**config.mk**
```make
export PLATFORM = asap7
export DESIGN_NAME = seq_divider
export DESIGN_NICKNAME = d
export VERILOG_FILES = /design/src/rtl/seq_divider.sv
export SDC_FILE = /design/constraint.sdc
export NUM_CORES = 1
export LEC_CHECK = 0
export BUFFER_PORTS_ARGS = -buffer_cell BUFx3_ASAP7_75t_R
export CAP_MARGIN = 20
export CORE_MARGIN = 1
export CORE_UTILIZATION = 50
export CORNER = TC
export DETAILED_ROUTE_END_ITERATION = 7
export HOLD_SLACK_MARGIN = 3.0
export PLACE_DENSITY = 0.81
export SYNTH_ARGS = -nofsm -noshare
export SYNTH_HDL_FRONTEND = slang
export SYNTH_SLANG_ARGS = --single-unit
```
**constraint.sdc**
```tcl
# times in ps, capacitances in fF
create_clock -name clk -period 370 [get_ports clk]
set_clock_uncertainty 10 [all_clocks]
set_input_delay 18.5 -clock clk [delete_from_list [all_inputs] [get_ports clk]]
set_output_delay 18.5 -clock clk [all_outputs]
set_load 2 [all_outputs]
```
**src/rtl/seq_divider.sv**
```systemverilog
// rtl/seq_divider.sv - unsigned radix-2 restoring divider (2N/N), one quotient bit per clock
// Optional build macro DIV_SELF_CHECK_EN adds a Q*V+R==D and R<V result check driving chk_err.
module seq_divider #(
    parameter int N = 8
) (
    input  logic           clk,
    input  logic           rst,
    input  logic           in_valid,
    output logic           in_ready,
    input  logic [2*N-1:0] dividend,
    input  logic [N-1:0]   divisor,
    output logic           out_valid,
    input  logic           out_ready,
    output logic [2*N-1:0] quotient,
    output logic [N-1:0]   remainder,
    output logic           dbz,
    output logic           chk_err
);

    localparam int CW = $clog2(2 * N);
    localparam logic [CW-1:0] CNT_LAST = CW'(2 * N - 1);

    typedef enum logic [1:0] {
        IDLE = 2'd0,
        BUSY = 2'd1,
        DONE = 2'd2
    } state_t;

    state_t state, state_next;

    logic [2*N-1:0] shift;
    logic [N-1:0]   pr;
    logic [N-1:0]   divisor_q;
    logic [CW-1:0]  count;

    logic [N:0]     pr_shift;
    logic [N-1:0]   pr_sub;
    logic           ge;
    logic [N-1:0]   pr_next;
    logic [2*N-1:0] shift_next;
    logic           last_iter;

    // After a restore step PR < V, so it always fits in N bits; only the
    // shifted value PR' needs the extra bit. Modular N-bit subtraction yields
    // the exact difference whenever PR' >= V.
    always_comb begin
        pr_shift   = {pr, shift[2*N-1]};
        ge         = pr_shift >= {1'b0, divisor_q};
        pr_sub     = pr_shift[N-1:0] - divisor_q;
        pr_next    = ge ? pr_sub : pr_shift[N-1:0];
        shift_next = {shift[2*N-2:0], ge};
        last_iter  = (state == BUSY) && (count == CNT_LAST);
    end

    always_ff @(posedge clk or posedge rst) begin
        if (rst) begin
            state <= IDLE;
        end else begin
            state <= state_next;
        end
    end

    always_comb begin
        state_next = state;
        in_ready   = 1'b0;
        out_valid  = 1'b0;
        case (state)
            IDLE: begin
                in_ready = 1'b1;
                if (in_valid) begin
                    state_next = (divisor == '0) ? DONE : BUSY;
                end
            end
            BUSY: begin
                if (count == CNT_LAST) begin
                    state_next = DONE;
                end
            end
            DONE: begin
                out_valid = 1'b1;
                if (out_ready) begin
                    state_next = IDLE;
                end
            end
            default: state_next = IDLE;
        endcase
    end

    always_ff @(posedge clk or posedge rst) begin
        if (rst) begin
            shift     <= '0;
            pr        <= '0;
            divisor_q <= '0;
            count     <= '0;
            quotient  <= '0;
            remainder <= '0;
            dbz       <= 1'b0;
        end else begin
            case (state)
                IDLE: begin
                    if (in_valid) begin
                        divisor_q <= divisor;
                        shift     <= dividend;
                        pr        <= '0;
                        count     <= '0;
                        if (divisor == '0) begin
                            quotient  <= '1;
                            remainder <= dividend[N-1:0];
                            dbz       <= 1'b1;
                        end
                    end
                end
                BUSY: begin
                    shift <= shift_next;
                    pr    <= pr_next;
                    count <= count + 1'b1;
                    if (last_iter) begin
                        quotient  <= shift_next;
                        remainder <= pr_next;
                        dbz       <= 1'b0;
                    end
                end
                default: ;
            endcase
        end
    end

`ifdef DIV_SELF_CHECK_EN
    logic [2*N-1:0] dividend_q;
    logic [3*N-1:0] recon;
    logic           chk_bad;

    always_comb begin
        recon   = ({{N{1'b0}}, shift_next} * {{2*N{1'b0}}, divisor_q})
                + {{2*N{1'b0}}, pr_next};
        chk_bad = (recon != {{N{1'b0}}, dividend_q}) || !(pr_next < divisor_q);
    end

    always_ff @(posedge clk or posedge rst) begin
        if (rst) begin
            dividend_q <= '0;
            chk_err    <= 1'b0;
        end else begin
            if (state == IDLE && in_valid) begin
                dividend_q <= dividend;
            end
            if (last_iter && chk_bad) begin
                chk_err <= 1'b1;
            end
        end
    end
`else
    assign chk_err = 1'b0;
`endif

endmodule
```
==> results of run 1 <==
==> power groups by stage <==
stage / clock network, W / logic, W / registers [W]
6_report: 0.000123 / 0.000792 / 0.000444
5_1_grt: 0.000131 / 0.000831 / 0.000450
4_1_cts: 0.000123 / 0.000790 / 0.000443
3_5_place_dp: 0 / 0.000761 / 0.000451
3_3_place_gp: 0 / 0.000751 / 0.000448
2_1_floorplan: 0 / 0.000631 / 0.000442
==> logic make-up after synthesis <==
group | after synthesis | share of synthesized area
AOI/OAI and AO/OA | 119 | 0.271
and+or+nand+nor | 76 | 0.135
DFF | 63 | 0.474
buffers and inverters | 62 | 0.0674
xor gates and xnor gates | 13 | 0.0423
adders and majority gates | 3 | 0.00926
other | 2 | 0.00174
==> registers in the layout, summed over array words and instances (netlist names) <==
register and cells:
divisor_q 8, dbz 1, quotient 16, count 4
shift 16, remainder 8, state 2, pr 8
==> stage by stage <==
stage           util  hold slack, ps
2_1_floorplan      -            19.2
3_3_place_gp   0.613            35.1
3_5_place_dp   0.613            35.5
4_1_cts        0.678            6.21
5_1_grt        0.679            4.03
6_report       0.679            7.77
==> layout by cell type (no fill, tap or decap), drive strengths merged, types with 12 or more instances in the layout <==
| cell | n |
|---|---|
| XNOR2 | 12 |
| OA211 | 21 |
| AOI21 | 30 |
| AND2 | 12 |
| AO21 | 21 |
| AND3 | 19 |
| OA21 | 20 |
| INV | 49 |
| BUF | 142 |
| DFFASRHQN | 63 |
| TIEHI | 63 |
| NAND2 | 31 |
==> worst paths after layout <==
kind                                end          from  slack (ps)  cells past startpoint
hold / removal             remainder[6]   dividend[6]           8                      5
hold reg to reg             quotient[5]   quotient[5]          45                      1
setup reg to reg                  pr[0]  divisor_q[3]          20                      8
setup / recovery                  pr[0]  divisor_q[3]          20                      8
min in group asynchronous   quotient[4]           rst          11                      5
max in group asynchronous      shift[6]           rst         231                      6
==> area by class of cell <==
class                           instances  area, um^2
Fill cell                             495        31.2
Sequential cell                        63        23.9
Multi-Input combinational cell        211        23.0
Timing Repair Buffer                  133        10.7
Tie cell                               64        2.80
Tap cell                               72        2.10
Inverter                               43        1.95
Clock inverter                          7       0.889
Clock buffer                            9       0.656
==> synthesized netlist by cell type (all sizes together), types with 2 or more instances <==
cell,n
DFFASRHQN,63
INV,43
NAND2,31
AOI21,30
AO21,21
OA211,21
OA21,20
AND3,19
BUF,19
AND2,12
XNOR2,12
AOI22,10
OR3,8
OAI21,5
OA22,4
AO221,3
AO32,3
NOR2,3
MAJ,2
==> worst max-delay path, delay by kind of cell (launching register included) <==
kind,cells,cell delay [ps]
AO/OA/AOI/OAI,3,96
XOR/XNOR,2,57
flip-flops,1,80
AND/OR/NAND/NOR,3,85
==> per-layer routing <==
metal,global-route usage,routed length [um],vias to the layer above
M3,0.181,525,262
M1,-,-,1461
M6,0,0,0
M5,0.0370,46,0
M7,0,0,-
M4,0.0209,105,44
M2,0.211,364,2191
==> timing repair <==
| action | CTS | global route |
|---|---|---|
| hold buffers | 66 | 1 |
| setup endpoints to repair | 0 | 0 |
| gates resized for setup | 0 | 0 |
| hold endpoints to repair | 63 | 1 |
==> impl_metrics.py, run 1 <==
metrics = {
    "timing": {
        "worstMarginPinSlew_ps": 187,
        "period_share": 0.945,
        "finalMaxSlewViolations": 0,
        "max_freq_mhz": 2860,
        "rsz0062_at_grt": "false",
        "fin_ws_ps": 20.3,
        "maxSlewHeadroom": 0.416,
        "tns_ps": 0,
        "hold_viol": 0,
        "setup_viol": 0,
        "period_needed_ps": 350,
    },
    "setup_path": {
        "cp_max_fo": 12,
        "end_kind": "flip-flop",
        "crit_path_frequent_cell": "XNOR2x1",
        "crit_arrival_ps": 384,
        "crit_chain": "XNOR2x1, AND2x4, AND4x1, AO221x1, AO21x2, AND2x2, XNOR2x1, AO32x1",
        "cp.required_ps": 405,
        "slowest_stage": "DFFASRHQNx1",
        "slowest_delay_ps": 80,
        "startpoint_type": "flip-flop",
        "path_class": "reg2reg",
    },
    "pwr": {
        "p_per_area_nw_per_um2": 20600,
        "switching_share": 0.428,
        "p_comb_frac": 0.583,
        "pwr-share-seq": 0.327,
        "ir_drop_mv": 6.80,
        "finalPower_w": 0.00136,
        "power_leakage_nw": 45.5,
        "p_int_w": 0.000777,
        "netSwitchingPower_w": 0.000581,
        "clkPwrFrac": 0.090,
    },
    "synth": {
        "async_reset_ff_frac": 1.00,
        "synth_top_area_share": 0.474,
        "synth_cells": 338,
        "ys.flop_type": "DFFASRHQNx1",
        "netlist_area_um2": 50.4,
        "syn_avg_cell_area_um2": 0.149,
        "yosysTopAreaCell": "DFFASRHQNx1",
        "yosysUniqueCellTypes": 35,
        "synthTopCellsByArea": "DFFASRHQNx1, AOI21x1, NAND2x1, OA211x2, OA21x2",
        "synth-seq-cells": 63,
        "ys_warn_count": 1,
        "ys_seq_area_frac": 0.474,
    },
    "place": {
        "place.gp.congestion": 0.548,
        "postPlaceCellArea_um2": 59.5,
        "hpwl_um": 746,
        "dp.cells": 519,
        "port_buffers": 54,
        "pre_cts_ws_ps": 22.6,
    },
    "layout": {
        "design_area_um2": 65.9,
        "nets": 554,
        "synthToLayoutAreaGrowth_pct": 30.9,
        "diodes": 0,
        "drive_above_1_share": 0.425,
        "final_cells": 602,
    },
    "routing": {
        "drt-total-wl_um": 1040,
        "drt_iter0_drc": 126,
        "wire_per_inst_um": 1.73,
        "drc": 0,
        "dr.pass1.iters": 4,
        "drtAntennaViolNets": 0,
        "via_per_inst": 6.57,
        "vias": 3958,
    },
    "clock_network": {
        "root_buffer": "BUFx2",
        "clkTransAtPathRegs_ps": 41,
        "clk_latency_ps": 67,
        "cts_buffer_depth": 2,
        "cts_tree": "done",
        "h-tree-depth": 3,
        "postCtsSetupRepairBufs": 0,
        "numCtsBuffers": 9,
        "clock-sinks": 63,
    },
    "global_routing": {
        "grt_remaining_overflow": 0,
        "grt_pass1_wl_um": 1770,
        "track_usage": 0.0916,
        "grt_max_degree": 34,
        "grt_pass1_vias": 3729,
    },
    "floorplan": {
        "boundaryPins": 56,
        "core_area_um2": 97.1,
        "die_w_um": 12.0,
        "start_util": 0.519,
        "fp.dieH_um": 12.0,
        "num_rows": 36,
        "fp.dieArea_um2": 145,
    },
    "hold_path": {
        "worstHoldPathType": "in2reg",
    },
    "run": {
        "drv_cap": 0,
    },
    "outcome": {
        "status": "finished, final reports clean",
    },
}
Power figures use the tool's default switching activity.
==> run 2: changes to the inputs <==
--- a/config.mk
+++ b/config.mk
@@ -7,12 +7,14 @@
 export LEC_CHECK = 0
 export BUFFER_PORTS_ARGS = -buffer_cell BUFx3_ASAP7_75t_R
 export CAP_MARGIN = 20
+export CELL_PAD_IN_SITES_DETAIL_PLACEMENT = 1
+export CELL_PAD_IN_SITES_GLOBAL_PLACEMENT = 2
 export CORE_MARGIN = 1
-export CORE_UTILIZATION = 50
+export CORE_UTILIZATION = 39
 export CORNER = TC
 export DETAILED_ROUTE_END_ITERATION = 7
 export HOLD_SLACK_MARGIN = 3.0
-export PLACE_DENSITY = 0.81
+export PLACE_DENSITY = 0.89
 export SYNTH_ARGS = -nofsm -noshare
 export SYNTH_HDL_FRONTEND = slang
 export SYNTH_SLANG_ARGS = --single-unit
==> run 2 against run 1 <==
Against the previous run:
- largest cell class unchanged
- critical path type unchanged
- flip-flop and latch count is the same
- highest routed layer unchanged
- count of clock-buffer cells in the layout grew 3
- maximum frequency grew 0.62%
- first-iteration DRC count shrank 25%
- utilization shrank 16 points
- sequential share of layout area grew 0.43 points
- power grew 0.96%
- cell area shrank 1.2%
==> impl_metrics.py, run 2 (synthesis gave the netlist of run 1 again) <==
metrics = {
    "outcome": {
        "status": "finished, final reports clean",
    },
    "timing": {
        "period_needed_ps": 348,
        "max_freq_mhz": 2880,
        "hold_viol": 0,
        "tns_ps": 0,
        "hold_ws_ps": 4.27,
        "worstMarginPinSlew_ps": 163,
        "fin_ws_ps": 22.4,
        "maxSlewHeadroom": 0.490,
        "finalMaxSlewViolations": 0,
        "period_share": 0.939,
        "rsz0062_at_grt": "false",
        "setup_viol": 0,
    },
    "run": {
        "drv_cap": 0,
    },
    "layout": {
        "multi_input_area_um2": 23.0,
        "seqCellArea_um2": 23.9,
        "fillers": 878,
        "biggestRegsByFlops": "quotient: 16 flops, shift: 16 flops",
        "synthToLayoutAreaGrowth_pct": 29.4,
        "layout_commonest_cell": "BUFx3",
        "nets": 540,
        "layout_common_cells": "BUFx3, DFFASRHQNx1, TIEHIx1",
        "diodes": 0,
        "drive_above_1_share": 0.405,
        "design_area_um2": 65.2,
    },
    "routing": {
        "drt-total-wl_um": 1090,
        "drt_iter0_drc": 95,
        "drtAntennaViolNets": 0,
        "via_per_inst": 6.30,
        "dr.pass1.iters": 4,
        "drc": 0,
        "vias": 3748,
        "wire_per_inst_um": 1.83,
    },
    "setup_path": {
        "ff2ff_path_depth": 8,
        "slowest_delay_ps": 76,
        "crit_path_frequent_cell": "AO21x2",
        "cp.required_ps": 403,
        "crit_arrival_ps": 380,
        "path_class": "reg2reg",
        "startpoint_type": "flip-flop",
        "crit_chain": "INVx1, OA211x2, AOI221x1, AO21x2, AO21x2, AND2x2, XNOR2x1, AO32x1",
        "slowest_stage": "DFFASRHQNx1",
        "cp_max_fo": 12,
        "end_kind": "flip-flop",
    },
    "place": {
        "port_buffers": 54,
        "postPlaceCellArea_um2": 60.0,
        "place.gp.congestion": 0.520,
        "hpwl_um": 809,
        "pre_cts_ws_ps": 20.7,
    },
    "floorplan": {
        "die_w_um": 13.4,
        "core_area_um2": 125,
        "boundaryPins": 56,
        "fp.dieArea_um2": 179,
        "fp.dieH_um": 13.4,
        "start_util": 0.403,
        "num_rows": 41,
    },
    "clock_network": {
        "h-tree-depth": 3,
        "numCtsBuffers": 9,
        "clk_latency_ps": 61,
        "postCtsSetupRepairBufs": 0,
        "clkTransAtPathRegs_ps": 20,
        "cts_resized": 0,
        "cts_hold_buf": 50,
        "root_buffer": "BUFx4",
        "clock-sinks": 63,
        "cts_tree": "done",
        "cts_buffer_depth": 2,
    },
    "pwr": {
        "finalPower_w": 0.00137,
        "power_leakage_nw": 45.1,
        "ir_drop_mv": 7.53,
        "p_per_area_nw_per_um2": 21000,
    },
    "global_routing": {
        "grt_remaining_overflow": 0,
        "track_usage": 0.0783,
        "grt_pass1_vias": 3621,
        "grt_pass1_wl_um": 1790,
        "grt_max_degree": 37,
    },
    "hold_path": {
        "worstHoldPathType": "in2reg",
        "whs_path_depth": 5,
    },
}
-- run 2: cell types whose count changed in the layout (fill, tap and decap cells not counted), moves of 2 or more --
cell   change
BUFx2     -24
BUFx4      +9
BUFx8      +2
INVx6      -2
-- run 2: worst paths after layout --
kind | endpoint | startpoint | slack, ps
max in group asynchronous | divisor_q[4] | rst | 212
min in group asynchronous | quotient[8] | rst | 19
max | pr[0] | divisor_q[2] | 22
min reg2reg | quotient[7] | quotient[7] | 46
min | shift[9] | dividend[9] | 4
max reg2reg | pr[0] | divisor_q[2] | 22
-- run 2: layer usage --
metal / wire (um) / global-route usage / up-vias
M7: 0 / 0 / -
M6: 0 / 0 / 0
M5: 38 / 0.0290 / 0
M4: 88 / 0.0195 / 37
M3: 549 / 0.159 / 214
M2: 414 / 0.176 / 2068
M1: - / - / 1429
-- run 2: final cells by class --
cell class | instances | area share
sequential | 63 | 0.366
tap | 82 | 0.0367
clock buffer | 12 | 0.0206
timing repair buffer | 119 | 0.149
tie | 64 | 0.0430
inverter | 43 | 0.0300
clock inverter | 1 | 0.00112
multi-input combinational | 211 | 0.353
-- run 2: critical path: cells and delay by family, from the launching register on --
family	cells	cell delay, ps
XOR/XNOR	1	24
flip-flops	1	76
buffers and inverters	1	24
AO/OA/AOI/OAI	5	163
AND/OR/NAND/NOR	1	31
-- run 2: per-stage QoR --
stage	instances	util
2_1_floorplan	400	-
3_3_place_gp	531	0.481
3_5_place_dp	531	0.481
4_1_cts	594	0.521
5_1_grt	595	0.522
6_report	595	0.522
-- run 2: power breakdown --
group          leakage (nW)  internal, W  switching, W
sequential             11.6     0.000352     0.0000920
clock                  1.70    0.0000653     0.0000665
combinational          31.8     0.000394      0.000402
==> run 3: changes to the inputs <==
--- a/config.mk
+++ b/config.mk
@@ -14,7 +14,9 @@
 export CORNER = TC
 export DETAILED_ROUTE_END_ITERATION = 7
 export HOLD_SLACK_MARGIN = 3.0
+export MAX_ROUTING_LAYER = M5
 export PLACE_DENSITY = 0.89
+export REMOVE_ABC_BUFFERS = 1
 export SYNTH_ARGS = -nofsm -noshare
 export SYNTH_HDL_FRONTEND = slang
 export SYNTH_SLANG_ARGS = --single-unit
==> run 3 against run 2 <==
Against the previous run:
- power up 1.9%
- count of clock-buffer cells in the layout unchanged
- via count up 1.5%
- worst setup slack better by 1.1 ps
- critical path depth unchanged
- utilization up 0.70 points
- register-to-register slack about the same
- maximum frequency up 0.31%
- largest cell class unchanged
- largest power group unchanged
==> impl_metrics.py, run 3 (synthesis gave the netlist of run 1 again) <==
metrics = {
    "pwr": {
        "pwr-share-seq": 0.319,
        "switching_share": 0.412,
        "power_leakage_nw": 46.0,
        "p_comb_frac": 0.575,
        "p_per_area_nw_per_um2": 21200,
        "clkPwrFrac": 0.106,
        "netSwitchingPower_w": 0.000577,
        "p_int_w": 0.000822,
        "ir_drop_mv": 7.17,
    },
    "floorplan": {
        "core_area_um2": 125,
        "num_rows": 41,
        "die_w_um": 13.4,
        "boundaryPins": 56,
        "fp.dieH_um": 13.4,
        "fp.dieArea_um2": 179,
        "start_util": 0.403,
    },
    "place": {
        "port_buffers": 54,
        "dp.cells": 532,
        "hpwl_um": 819,
        "place.gp.congestion": 0.593,
        "postPlaceCellArea_um2": 60.2,
    },
    "routing": {
        "drc": 0,
        "drt_iter0_drc": 83,
        "wl_m2_um": 448,
        "dr.pass1.iters": 3,
        "drt-total-wl_um": 1150,
        "wire_per_inst_um": 1.90,
        "dr_wl_m3_um": 585,
        "drtAntennaViolNets": 0,
        "wl_m4_um": 80,
        "via_per_inst": 6.29,
        "vias": 3803,
    },
    "clock_network": {
        "clock-sinks": 63,
        "numCtsBuffers": 9,
        "clk_latency_ps": 62,
        "h-tree-depth": 3,
        "clkTransAtPathRegs_ps": 22,
        "cts_hold_buf": 56,
        "cts_tree": "done",
        "root_buffer": "BUFx4",
        "cts_buffer_depth": 2,
        "postCtsSetupRepairBufs": 0,
        "cts_resized": 0,
    },
    "layout": {
        "diodes": 0,
        "synthToLayoutAreaGrowth_pct": 31.1,
        "layout_common_cells": "BUFx3, DFFASRHQNx1, TIEHIx1",
        "nets": 547,
        "design_area_um2": 66.0,
        "final_cells": 605,
        "biggestRegsByFlops": "quotient: 16 flops, shift: 16 flops",
        "drive_above_1_share": 0.417,
        "layout_commonest_cell": "BUFx3",
    },
    "timing": {
        "hold_viol": 0,
        "maxSlewHeadroom": 0.360,
        "period_needed_ps": 346,
        "rsz0062_at_grt": "false",
        "setup_viol": 0,
        "finalMaxSlewViolations": 0,
        "hold_ws_ps": 7.75,
        "max_freq_mhz": 2890,
        "worstMarginPinSlew_ps": 205,
        "period_share": 0.936,
    },
    "setup_path": {
        "crit_chain": "INVx1, OA211x2, AOI221x1, AO21x2, AO21x2, OR3x1, AND3x1, AOI21x1",
        "cp.required_ps": 399,
        "path_class": "reg2reg",
        "r2r_end": "pr[3]",
        "startpoint_type": "flip-flop",
        "slowest_delay_ps": 79,
        "cp_max_fo": 12,
        "slowest_stage": "DFFASRHQNx1",
        "reg2reg_slack_ps": 24,
        "crit_path_frequent_cell": "AO21x2",
        "crit_start": "divisor_q[2]",
        "ff2ff_path_depth": 8,
        "critPathCapture": "pr[3]",
        "r2r_start": "divisor_q[2]",
        "end_kind": "flip-flop",
        "crit_arrival_ps": 376,
    },
    "global_routing": {
        "grt_remaining_overflow": 0,
        "grt_max_degree": 64,
        "track_usage": 0.108,
        "grt_pass1_wl_um": 1890,
        "grt_pass1_vias": 3811,
    },
    "outcome": {
        "status": "finished, final reports clean",
    },
    "hold_path": {
        "worstHoldPathType": "in2reg",
    },
    "run": {
        "drv_cap": 0,
    },
}
run 3: metal layers:
metal,track usage,share of wire
M2,0.185,0.39
M3,0.172,0.51
M4,0.0201,0.069
M5,0.0262,0.033
M6,-,0
M7,-,0
run 3: power by group through the flow:
stage,Combinational [W],Clock [W],Sequential (W)
floorplan,0.000597,0,0.000445
global placement,0.000771,0,0.000450
detailed placement,0.000782,0,0.000453
CTS,0.000807,0.000150,0.000446
global route,0.000848,0.000158,0.000454
finish,0.000804,0.000148,0.000446
run 3: worst max-delay path, delay by kind of cell, from the launching register on:
kind                   cells  cell delay (ps)
AOI/OAI and AO/OA          5              147
DFF                        1               79
buffers and inverters      1               27
and+or+nand+nor            2               59
run 3: worst min-delay path by stage:
| stage | depth (start not counted) | slack [ps] | end | start |
|---|---|---|---|---|
| after floorplan | 1 | 19 | divisor_q[6] | divisor[6] |
| after global placement | 3 | 35 | state[1] | out_ready |
| after detailed placement | 2 | 35 | divisor_q[1] | divisor[1] |
| after CTS | 5 | 4 | shift[6] | dividend[6] |
| after global routing | 5 | 6 | remainder[1] | dividend[1] |
| final | 5 | 8 | shift[3] | dividend[3] |
run 3: through the flow:
step	power, W	setup TNS [ps]	setup slack, ps	util
floorplan	0.00104	-376	-38.2	-
global placement	0.00122	0	26.8	0.482
detailed placement	0.00123	0	18.8	0.482
CTS	0.00140	0	22.2	0.528
global route	0.00146	0	8.17	0.529
finish	0.00140	0	23.5	0.529
run 3: area by class of cell:
class,instances,area (um^2)
Fill cell,880,58.9
Tap cell,82,2.39
Timing Repair Buffer,126,10.3
Clock inverter,4,0.335
Multi-Input combinational cell,211,23.0
Clock buffer,12,1.37
Sequential cell,63,23.9
Tie cell,64,2.80
Inverter,43,1.95
